`src/rtl/branch_target_predictor.sv`:
```
// rtl/branch_target_predictor.sv - direct-mapped BTB with saturating direction counters (optional STATS_EN)
`timescale 1ns/1ps
module branch_target_predictor #(
    parameter int ADDR_W  = 16,
    parameter int ENTRIES = 16,
    parameter int CTR_W   = 2
) (
    input  logic              clk,
    input  logic              rst_n,
    input  logic [ADDR_W-1:0] fetch_pc,
    output logic              pred_hit,
    output logic              pred_taken,
    output logic [ADDR_W-1:0] pred_target,
    input  logic              res_valid,
    input  logic [ADDR_W-1:0] res_pc,
    input  logic              res_taken,
    input  logic [ADDR_W-1:0] res_target,
    input  logic              res_pred_taken,
    input  logic [ADDR_W-1:0] res_pred_target,
    output logic              mispredict,
    input  logic              flush_all,
    output logic [15:0]       stat_lookups,
    output logic [15:0]       stat_mispredicts
);

    localparam int IDX_W = $clog2(ENTRIES);
    localparam int TAG_W = ADDR_W - IDX_W - 1;

    localparam logic [CTR_W-1:0] CTR_MAX = {CTR_W{1'b1}};
    localparam logic [CTR_W-1:0] CTR_MIN = {CTR_W{1'b0}};
    localparam logic [CTR_W-1:0] CTR_WNT = {1'b0, {(CTR_W-1){1'b1}}};
    localparam logic [CTR_W-1:0] CTR_WT  = {1'b1, {(CTR_W-1){1'b0}}};

    logic              valid_q [ENTRIES];
    logic              valid_d [ENTRIES];
    logic [TAG_W-1:0]  tag_q   [ENTRIES];
    logic [TAG_W-1:0]  tag_d   [ENTRIES];
    logic [ADDR_W-1:0] tgt_q   [ENTRIES];
    logic [ADDR_W-1:0] tgt_d   [ENTRIES];
    logic [CTR_W-1:0]  ctr_q   [ENTRIES];
    logic [CTR_W-1:0]  ctr_d   [ENTRIES];

    logic [IDX_W-1:0]  f_idx;
    logic [TAG_W-1:0]  f_tag;
    logic [IDX_W-1:0]  r_idx;
    logic [TAG_W-1:0]  r_tag;
    logic              r_hit;
    logic              unused_pc_lsb;

    // Halfword-aligned PCs: bit 0 carries no information for index or tag.
    assign f_idx = fetch_pc[IDX_W:1];
    assign f_tag = fetch_pc[ADDR_W-1:IDX_W+1];
    assign r_idx = res_pc[IDX_W:1];
    assign r_tag = res_pc[ADDR_W-1:IDX_W+1];
    assign unused_pc_lsb = fetch_pc[0] ^ res_pc[0];

    // Zero-latency lookup from the current array contents only.
    assign pred_hit    = valid_q[f_idx] && (tag_q[f_idx] == f_tag);
    assign pred_taken  = pred_hit && ctr_q[f_idx][CTR_W-1];
    assign pred_target = pred_hit ? tgt_q[f_idx] : '0;

    assign r_hit = valid_q[r_idx] && (tag_q[r_idx] == r_tag);

    assign mispredict = res_valid && ((res_taken != res_pred_taken) ||
                                      (res_taken && (res_target != res_pred_target)));

    // Next-state for the entry array: flush beats training, training touches one index.
    always_comb begin
        valid_d = valid_q;
        tag_d   = tag_q;
        tgt_d   = tgt_q;
        ctr_d   = ctr_q;
        if (flush_all) begin
            for (int i = 0; i < ENTRIES; i++) begin
                valid_d[i] = 1'b0;
            end
        end else if (res_valid) begin
            if (r_hit) begin
                if (res_taken) begin
                    tgt_d[r_idx] = res_target;
                    if (ctr_q[r_idx] != CTR_MAX) begin
                        ctr_d[r_idx] = ctr_q[r_idx] + CTR_W'(1);
                    end
                end else if (ctr_q[r_idx] != CTR_MIN) begin
                    ctr_d[r_idx] = ctr_q[r_idx] - CTR_W'(1);
                end
            end else if (res_taken) begin
                valid_d[r_idx] = 1'b1;
                tag_d[r_idx]   = r_tag;
                tgt_d[r_idx]   = res_target;
                ctr_d[r_idx]   = CTR_WT;
            end
        end
    end

    // Entry array registers; reset leaves every counter weakly not-taken.
    always_ff @(posedge clk or negedge rst_n) begin
        if (!rst_n) begin
            for (int i = 0; i < ENTRIES; i++) begin
                valid_q[i] <= 1'b0;
                tag_q[i]   <= '0;
                tgt_q[i]   <= '0;
                ctr_q[i]   <= CTR_WNT;
            end
        end else begin
            valid_q <= valid_d;
            tag_q   <= tag_d;
            tgt_q   <= tgt_d;
            ctr_q   <= ctr_d;
        end
    end

`ifdef STATS_EN
    logic [15:0] stat_lookups_q;
    logic [15:0] stat_lookups_d;
    logic [15:0] stat_mispredicts_q;
    logic [15:0] stat_mispredicts_d;

    // Saturating event counters; flush_all deliberately leaves them alone.
    always_comb begin
        stat_lookups_d     = stat_lookups_q;
        stat_mispredicts_d = stat_mispredicts_q;
        if (res_valid && (stat_lookups_q != 16'hFFFF)) begin
            stat_lookups_d = stat_lookups_q + 16'd1;
        end
        if (mispredict && (stat_mispredicts_q != 16'hFFFF)) begin
            stat_mispredicts_d = stat_mispredicts_q + 16'd1;
        end
    end

    // Statistics registers.
    always_ff @(posedge clk or negedge rst_n) begin
        if (!rst_n) begin
            stat_lookups_q     <= 16'h0000;
            stat_mispredicts_q <= 16'h0000;
        end else begin
            stat_lookups_q     <= stat_lookups_d;
            stat_mispredicts_q <= stat_mispredicts_d;
        end
    end

    assign stat_lookups     = stat_lookups_q;
    assign stat_mispredicts = stat_mispredicts_q;
`else
    assign stat_lookups     = 16'h0000;
    assign stat_mispredicts = 16'h0000;
`endif

endmodule

```
`config.mk`:
```
export PLATFORM = asap7
export DESIGN_NAME = branch_target_predictor
export DESIGN_NICKNAME = d
export VERILOG_FILES = /design/src/rtl/branch_target_predictor.sv
export SDC_FILE = /design/constraint.sdc
export NUM_CORES = 1
export LEC_CHECK = 0
export BUFFER_PORTS_ARGS = -buffer_cell BUFx3_ASAP7_75t_R
export CORE_ASPECT_RATIO = 0.6
export CORE_MARGIN = 1
export CORE_UTILIZATION = 55
export CORNER = BC
export DETAILED_ROUTE_END_ITERATION = 10
export HOLD_SLACK_MARGIN = 2.0
export PLACE_DENSITY = 0.74
export REMOVE_ABC_BUFFERS = 1
export SLEW_MARGIN = 20
export SYNTH_ARGS = -nofsm -noshare
export SYNTH_HDL_FRONTEND = slang
export SYNTH_SLANG_ARGS = --single-unit
```
`constraint.sdc`:
```
# times in ps, capacitances in fF
create_clock -name clk -period 1188 [get_ports clk]
set_clock_uncertainty 5 [all_clocks]
set_input_delay 237.6 -clock clk [delete_from_list [all_inputs] [get_ports clk]]
set_output_delay 237.6 -clock clk [all_outputs]
set_load 5 [all_outputs]
```
# Yosys cells after proc, flatten, opt, wreduce, memory -nomap -nowiden
# Index checks and enable logic that the tools add are counted.
# totals
register_bits	480
inputBits	70
word_cells	143
# classes
n_addsub	2
n_lt_le_gt_ge	3
n_eq_ne	7
muxes	43
bitwise_logic	8
n_reduce_logical	16
# op_table
cell	count
bitwise mux 256 bit	1
bitwise mux 176 bit	1
two-way mux 32 bit	5
two-way mux 16 bit	8
binary-select mux 11 bit (select 4 bit)	2
binary-select mux 16 bit (select 4 bit)	1
bitwise mux 32 bit	2
demux 16 bit (select 4 bit)	1
two-way mux 11 bit	5
demux 11 bit (select 4 bit)	1
bitwise OR 16 bit	2
== test 11 bit	2
bitwise AND 16 bit	1
binary-select mux 2 bit (select 4 bit)	2
inequality test 16 bit	1
inverter 16 bit	1
greater-or-equal comparator 5 bit, second input constant	2
two-way mux 2 bit	5
inverter 4 -> 5 bit	2
nonzero test 2 bit	5
binary-select mux 1 bit (select 4 bit)	2
demux 2 bit (select 4 bit)	1
logical AND 1 bit	6
AND reduction 3 bit	2
12 further kinds	18

# Longest topological paths before layout
# Gate-level depths: netlist of run 1.
# depth
word_depth	10
depth_mapped	15
ltp_nobuf	10

# Worst setup path after synthesis of run 1
# No wires, ideal clock.
# synth_timing
kind	input-to-output
from	input port fetch_pc[1]
to	output port pred_target[10]
t_arrival_ps	534.8
slack_ps	410.6
cell_stages	13
n_path_buf	6
cell_sequence	BUFx2 BUFx2 BUFx2 BUFx2 BUFx3 AO21x1 AO21x1 AO21x1 XNOR2x2 AND4x1 AND5x1 BUFx2 OA21x2
# synth_between
elab_chain_len	7
elab_cells_between_ends	13
cone_classes	1 x eq/ne; 10 x mux; 1 x bitwise; 1 x reduce/logical
# synth_rtl
element	line_no	source
from (decl)	10	input logic [ADDR_W-1:0] fetch_pc,
inverter 4 -> 5 bit (not written as such) *	58	assign pred_hit = valid_q[f_idx] && (tag_q[f_idx] == f_tag);
binary-select mux 11 bit (select 4 bit)	58	
two-way mux 11 bit (not written as such) (2 in series)	58	
== test 11 bit	58	
logical AND 1 bit *	58	
net pred_hit	11	output logic pred_hit,
two-way mux 16 bit *	60	assign pred_target = pred_hit ? tgt_q[f_idx] : '0;
to (decl)	13	output logic [ADDR_W-1:0] pred_target,
# The timed path passes the listed nets; every way through them passes the cells marked *. The select of a mux whose other input is x is not followed.

# Worst setup path after layout of run 1
# layout_timing
from	input port fetch_pc[1]
to	output port pred_taken
# layout_between
elab_chain_len	7
elab_cells_between_ends	13
cone_classes	1 x eq/ne; 9 x mux; 1 x bitwise; 2 x reduce/logical
# layout_rtl
element	line_no	source
inverter 4 -> 5 bit (not written as such) *	58, 59	
binary-select mux 11 bit (select 4 bit)	58	
two-way mux 11 bit (not written as such) (2 in series)	58	
== test 11 bit	58	
logical AND 1 bit	58	
logical AND 1 bit *	59	assign pred_taken = pred_hit && ctr_q[f_idx][CTR_W-1];
to (decl)	12	output logic pred_taken,
# Every way passes the cells marked *; elsewhere a longest branch is shown, timed or not. The select of a mux whose other input is x is not followed.

==> results of run 1 <==
-- state kept, by name (all words and copies together) (netlist names) --
register and cells:
tgt_q 256, valid_q 16, tag_q 176, ctr_q 32
-- metrics by stage --
stage               hold WS (ps)  power (mW)  std cells  instance area [sq um]
global route                35.0        1.80       3814                    456
global placement            33.4        1.32       3761                    443
detailed placement          33.6        1.32       3761                    443
CTS                         33.9        1.75       3804                    453
finish                      33.8        1.76       3814                    456
floorplan                   32.0        1.22       3440                    426
-- how the worst min path moves through the flow --
| stage | from | to | depth (start not counted) |
|---|---|---|---|
| after floorplan | valid_q[15]$_DFFE_PN0P_ | valid_q[15]$_DFFE_PN0P_ | 1 |
| after global placement | valid_q[15]$_DFFE_PN0P_ | valid_q[15]$_DFFE_PN0P_ | 1 |
| after detailed placement | valid_q[15]$_DFFE_PN0P_ | valid_q[15]$_DFFE_PN0P_ | 1 |
| after CTS | valid_q[15]$_DFFE_PN0P_ | valid_q[15]$_DFFE_PN0P_ | 1 |
| after global routing | valid_q[15]$_DFFE_PN0P_ | valid_q[15]$_DFFE_PN0P_ | 1 |
| final | valid_q[15]$_DFFE_PN0P_ | valid_q[15]$_DFFE_PN0P_ | 1 |
-- cell usage in the layout, fill, tap and decap left out, types with 11 or more instances in the layout --
cell type and count:
AND2x2 18, AND2x4 15, AND3x1 97, AND4x1 43, AO21x1 505, AOI21x1 11
BUFx16f 24, BUFx3 109, DFFASRHQNx1 480, INVx1 263, NAND2x1 372, NOR2x1 441
OA211x2 325, OA21x2 50, OAI21x1 32, OR3x1 139, OR4x1 33, TIEHIx1 480
TIELOx1 32, XNOR2x2 27, XOR2x2 14
-- synthesized netlist by cell type (2+ instances only) --
library cell and n:
BUFx3 27, AOI21x1 11, OR3x1 139, XNOR2x2 27, OA21x2 50, OR5x1 9, AO33x2 6, NAND3x1 2
AOI211x1 5, OR2x2 10, OA211x2 325, OA33x2 2, AO32x1 3, NAND2x1 372, XOR2x2 14, AND4x1 43
NOR3x1 6, AND5x1 4, OAI21x1 32, INVx2 2, BUFx2 289, INVx1 264, AND2x4 15, BUFx4f 18
BUFx6f 8, AND3x1 97, OR4x1 33, NOR2x1 441, AND2x2 18, DFFASRHQNx1 480, AO21x1 505, OAI22x1 9
-- critical path: cells and delay by family --
kind                      cells  cell delay, ps
xor gates and xnor gates      1              22
and+or+nand+nor               5             146
AOI/OAI and AO/OA             2              64
buffers and inverters         4             130
-- kinds of logic (layout without fill, tap and decap cells) --
logic type                after synthesis  count (layout)  share of synthesized area (%)
buffers and inverters                 609             439                           8.96
AOI/OAI and AO/OA                     950             950                           22.3
other                                   2             512                         0.0203
xor gates and xnor gates               41              41                           1.53
and+or+nand+nor                      1191            1191                           24.9
DFF                                   480             480                           42.2
-- final cells by class --
class | count | area, sq um
inverters | 266 | 11.7
clock inverters | 8 | 0.948
flip-flops and latches | 480 | 182
tie cells | 512 | 22.4
fillers | 4163 | 323
multi-input cells | 2182 | 210
well taps | 201 | 5.86
clock buffers | 35 | 9.14
repair buffers | 130 | 13.5
-- power groups by stage --
stage / Clock, mW / Sequential [mW] / Combinational, mW
finish: 0.439 / 0.813 / 0.507
global route: 0.457 / 0.819 / 0.528
CTS: 0.440 / 0.813 / 0.500
detailed placement: 0 / 0.825 / 0.498
global placement: 0 / 0.826 / 0.492
floorplan: 0 / 0.814 / 0.408
-- routing by layer --
metal / share of wire (%) / vias to the layer above / global-route usage (%) / routed length [um]
M7: 0 / - / 0 / 0
M6: 0.019 / 0 / 0 / 2
M5: 1.7 / 4 / 1.29 / 175
M4: 18 / 199 / 4.38 / 1880
M3: 43 / 2827 / 23.8 / 4490
M2: 37 / 17294 / 36.8 / 3780
M1: - / 11113 / - / -
==> summary.txt, run 1 <==
Critical path
  • Setup crit start kind: primary input
  • Cell with the most instances on the worst path: BUFx3
  • R2r startpoint: tag_q[120]$_DFFE_PN0P_
  • Crit end category: output pin
  • Reg-to-reg endpoint: tag_q[167]$_DFFE_PN0P_
  • End of the critical path: pred_taken
  • CP max FO: 72
  • CP required: 945 ps
  • Slowest cell on the critical path: AND5x1
  • CP startpoint: fetch_pc[1]
  • Crit-path max cell delay: 75 ps
  • Reg2Reg Setup Slack: 746 ps
  • Critical-path cell list: BUFx10 > BUFx6f > BUFx3 > OA211x2 > OR3x1 > AND3x1 > OR2x2 > XNOR2x2 > AND4x1 > AND5x1 > OA21x2 > BUFx3
  • Cells on worst reg2reg path: 10
  • Worst Setup Path Type: primary input to output pin
  • Crit path DAT: 720 ps

Timing
  • Worst setup margin: 226 ps
  • Final min period: 962 ps
  • Slew Limit Headroom: 17.4%
  • Final TNS setup: 0 ps
  • Final Hold Viols: 0
  • Least-Margin Pin Slew: 264 ps
  • Crit share post-route: 81.0%
  • RSZ-0062 raised after global routing: false
  • Max Transition Viols Final: 0
  • Final setup violation count: 0
  • Fmax: 1.04 GHz

Floorplanning
  • Die Ht: 23.7 um
  • Initial Util: 55.3%
  • Die width: 38.1 um
  • I/O Pins: 121
  • Die area: 903 sq um
  • Rows: 80
  • Core Area: 779 sq um

CTS
  • Clock latency on the worst-skew pair: 79 ps
  • TritonCTS Sinks: 480
  • CTS tree: done
  • CTS H-tree depth: 1
  • Clk buf depth: 3
  • Cts bufs inserted: 24
  • Post-CTS Setup Repair Bufs: 0
  • CTS Root Cell: BUFx8
  • Post-cts sizing count: 0
  • Clk pin slew, worst setup/hold paths: 16 ps
  • Post-CTS Hold Buffers: 0

Layout
  • Share of layout cells above drive strength 1: 17.9%
  • Final #Nets: 3666
  • Final core occ: 58.5%
  • P&R area growth vs syn: 5.76%
  • ANT cells: 0

GRT
  • Global-route wire length before repair: 15.2 mm
  • Largest net degree at the start of global routing: 156
  • Total gr overflow: 0
  • Vias in the first global route: 26177
  • GRT Overall Usage: 13.3%

Detailed routing
  • Routed len/inst: 2.71 um
  • WL final: 10.3 mm
  • Drt drc: 0
  • DR iter-0 viols: 1134
  • First-pass DRT Iterations: 4
  • Vias: 31437
  • DR vias/cell: 8.24
  • Post-route ant nets: 0

Synthesis
  • Syn_area_per_cell: 0.132 sq um
  • Mapped Area: 431 sq um
  • Ys flop type: DFFASRHQNx1
  • Post-synthesis sequential area ratio: 42.2%
  • Ranking of synthesized cells by area: DFFASRHQNx1, AO21x1, NOR2x1
  • Synth warn: 1
  • Yosys reg bits: 480
  • Cells after Synth: 3273
  • Synth async-reset ratio: 100%
  • Top cell type's share of synthesized area: 42.2%
  • Distinct cells, synth: 39
  • Leading area contributor after synthesis: DFFASRHQNx1

Min path
  • Hold Crit Class: register to register

Place
  • DP HPWL: 6.48 mm
  • Final Wtd Congestion: 0.614
  • Post-place setup slack: 258 ps
  • IO buf count: 86

Power
  • Pwr/cell area: 3860 mW/mm^2
  • Maximum vdd ir drop: 1.60 mV
  • Switching power: 561 uW
  • Int Power: 1.20 mW
  • Leakage: 238 nW
  • Comb power frac: 28.8%
  • Switching part of the total power: 31.9%
  • Sequential power share: 46.2%
  • Clock power share: 25.0%

Job
  • Max-cap violation count: 0

Run status
  • Status: complete, no violations
Note: power is estimated with default switching activity, not from simulation.
==> inputs of run 2 (changes only) <==
--- a/config.mk
+++ b/config.mk
@@ -12,7 +12,7 @@
 export CORNER = BC
 export DETAILED_ROUTE_END_ITERATION = 10
 export HOLD_SLACK_MARGIN = 2.0
-export PLACE_DENSITY = 0.74
+export PLACE_DENSITY = 0.77
 export REMOVE_ABC_BUFFERS = 1
 export SLEW_MARGIN = 20
 export SYNTH_ARGS = -nofsm -noshare
==> constraint.sdc (replaced) <==
# times in ps, capacitances in fF
create_clock -name clk -period 783 [get_ports clk]
set_clock_uncertainty 5 [all_clocks]
set_input_delay 156.6 -clock clk [delete_from_list [all_inputs] [get_ports clk]]
set_output_delay 156.6 -clock clk [all_outputs]
set_load 5 [all_outputs]
==> run 2 against run 1 <==
  * Sequential power increased by 51%
  * Die area is the same
  * Clock power is 49% higher
  * Non-clock buffer count grew 11
  * Global-route usage is essentially flat
  * Highest routed layer unchanged
  * Cell area about the same
  * Final cell count is 0.24% higher
==> summary.txt, run 2 (same netlist as run 1, synthesis figures left out) <==
Timing
  • Fmax: 1.42 GHz
  • Max Transition Viols Final: 0 (unchanged)
  • RSZ-0062 raised after global routing: false
  • Final Hold Viols: 0 (unchanged)
  • Final TNS setup: 0 ps (unchanged)
  • Crit share post-route: 90.1%
  • Final min period: 706 ps
  • Hold slack: 33.7 ps (-0.0971 ps)
  • Final setup violation count: 0 (unchanged)
  • Slew Limit Headroom: 8.44% (-8.9 points)
  • Least-Margin Pin Slew: 293 ps (+28.5 ps)

Layout
  • ANT cells: 0 (unchanged)
  • Share of layout cells above drive strength 1: 18.1% (+0.20 points)
  • Fill cells: 4004 (-3.8%)
  • Most frequent cells in the layout: AO21x1, DFFASRHQNx1, TIEHIx1
  • Most common cell after layout, fill and taps aside: AO21x1
  • Max reg flops: 256 (unchanged)
  • Top reg by flops: tgt_q
  • P&R area growth vs syn: 5.86% (about the same)
  • Final #Nets: 3677 (+0.30%)
  • Largest regs: tgt_q: 256 flops, tag_q: 176 flops, ctr_q: 32 flops

Detailed routing
  • Drt drc: 0 (unchanged)
  • WL final: 10.3 mm (-0.28%)
  • DR iter-0 viols: 1162 (+2.5%)
  • First-pass DRT Iterations: 4 (unchanged)
  • Post-route ant nets: 0 (unchanged)
  • Routed len/inst: 2.69 um (-0.52%)
  • Vias: 31707 (+0.86%)
  • DR vias/cell: 8.29 (+0.62%)

Critical path
  • R2r startpoint: tag_q[120]$_DFFE_PN0P_
  • Reg-to-reg endpoint: tag_q[80]$_DFFE_PN0P_
  • Crit path DAT: 544 ps (-176 ps)
  • Crit end category: output pin
  • CP max FO: 48 (-33%)
  • Reg2Reg Setup Slack: 347 ps (-399 ps)
  • Cells on worst reg2reg path: 11 (+1)
  • Setup crit start kind: primary input
  • Worst Setup Path Type: primary input to output pin
  • CP required: 621 ps (-324 ps)

Place
  • Final Wtd Congestion: 0.616 (+0.29%)
  • IO buf count: 86 (unchanged)
  • DP HPWL: 6.61 mm (+2.0%)

CTS
  • Post-cts sizing count: 0 (unchanged)
  • CTS Root Cell: BUFx8
  • CTS H-tree depth: 1 (unchanged)
  • TritonCTS Sinks: 480 (unchanged)
  • Cts bufs inserted: 24 (unchanged)
  • Clock latency on the worst-skew pair: 79 ps (about the same)
  • Clk pin slew, worst setup/hold paths: 15 ps (about the same)
  • Clk buf depth: 3 (unchanged)
  • Post-CTS Setup Repair Bufs: 0 (unchanged)
  • CTS tree: done
  • Post-CTS Hold Buffers: 0 (unchanged)

GRT
  • Vias in the first global route: 26534 (+1.4%)
  • Largest net degree at the start of global routing: 138 (-12%)
  • Total gr overflow: 0 (unchanged)
  • GRT Overall Usage: 13.3% (-0.025 points)
  • Global-route wire length before repair: 15.3 mm (+0.37%)

Floorplanning
  • Rows: 80 (unchanged)
  • Die Ht: 23.7 um (unchanged)
  • Die width: 38.1 um (unchanged)
  • Die area: 903 sq um (unchanged)
  • Initial Util: 55.3% (unchanged)
  • Core Area: 779 sq um (unchanged)
  • I/O Pins: 121 (unchanged)

Power
  • Pwr/cell area: 5830 mW/mm^2 (+51%)
  • Leakage: 238 nW (about the same)
  • Maximum vdd ir drop: 2.87 mV (+79%)
  • Pwr Total: 2.66 mW (+51%)

Min path
  • Hold Path Sink: valid_q[15]$_DFFE_PN0P_
  • Hold Crit Class: register to register
  • Worst hold start: valid_q[15]$_DFFE_PN0P_
  • Hold Crit Depth: 1 (unchanged)

Job
  • Max-cap violation count: 0 (unchanged)

Run status
  • Status: complete, no violations
[run 2: cell count changes in the layout (fill, tap and decap cells not counted)]
cell	previous run	this run
BUFx6f	9	16
INVx4	0	3
BUFx12	4	2
INVx3	4	1
CKINVDCx6p67	0	1
BUFx8	8	6
BUFx10	7	4
CKINVDCx10	1	0
BUFx2	3	2
INVx5	3	4
BUFx3	109	118
[run 2: final cells by class]
cell class	count	area, sq um	area share, %
multi-input combinational	2182	210	46.1
sequential	480	182	39.9
tie	512	22.4	4.91
timing repair buffer	141	14.2	3.12
inverter	266	11.7	2.56
clock buffer	32	8.72	1.91
tap	201	5.86	1.28
clock inverter	9	1.09	0.240
[run 2: critical path, stage by stage]
cell and delay [ps]:
BUFx10 17, BUFx6f 29, OA211x2 45, OR3x1 21, AND3x1 16, NOR2x1 9
XNOR2x2 26, AOI21x1 11, AND4x1 24, AND5x1 52, BUFx3 32, OA21x2 21
BUFx3 17
[run 2: worst max path at each step]
stage,start,end,slack [ps],depth (start not counted)
floorplan,fetch_pc[2],pred_taken,77,9
global placement,fetch_pc[3],pred_target[14],93,12
detailed placement,fetch_pc[3],pred_target[14],93,12
CTS,fetch_pc[3],pred_target[14],94,12
global route,fetch_pc[1],pred_taken,73,13
finish,fetch_pc[1],pred_target[14],77,13
[run 2: stage by stage]
| stage | setup slack [ps] | instance area, sq um | utilization (%) | cells |
|---|---|---|---|---|
| 6_report | 77.4 | 456 | 58.5 | 3823 |
| 5_1_grt | 72.6 | 456 | 58.5 | 3823 |
| 4_1_cts | 94.1 | 455 | 58.4 | 3819 |
| 3_5_place_dp | 93.3 | 445 | 57.2 | 3778 |
| 3_3_place_gp | 92.7 | 445 | 57.2 | 3778 |
| 2_1_floorplan | 76.7 | 426 | - | 3440 |
[run 2: report_power, final]
part           switching [mW]  internal [mW]
sequential              0.161           1.07
clock                   0.333          0.322
combinational           0.360          0.409
[run 2: per-layer routing]
metal	share of wire [%]	global-route usage (%)	wire length, um	vias to the layer above
M5	1.8	1.29	183	2
M4	19	4.77	1950	206
M7	0	0	0	-
M2	35	35.8	3630	17403
M3	44	24.1	4530	2963
M1	-	-	-	11133
M6	0.0097	0	1	0
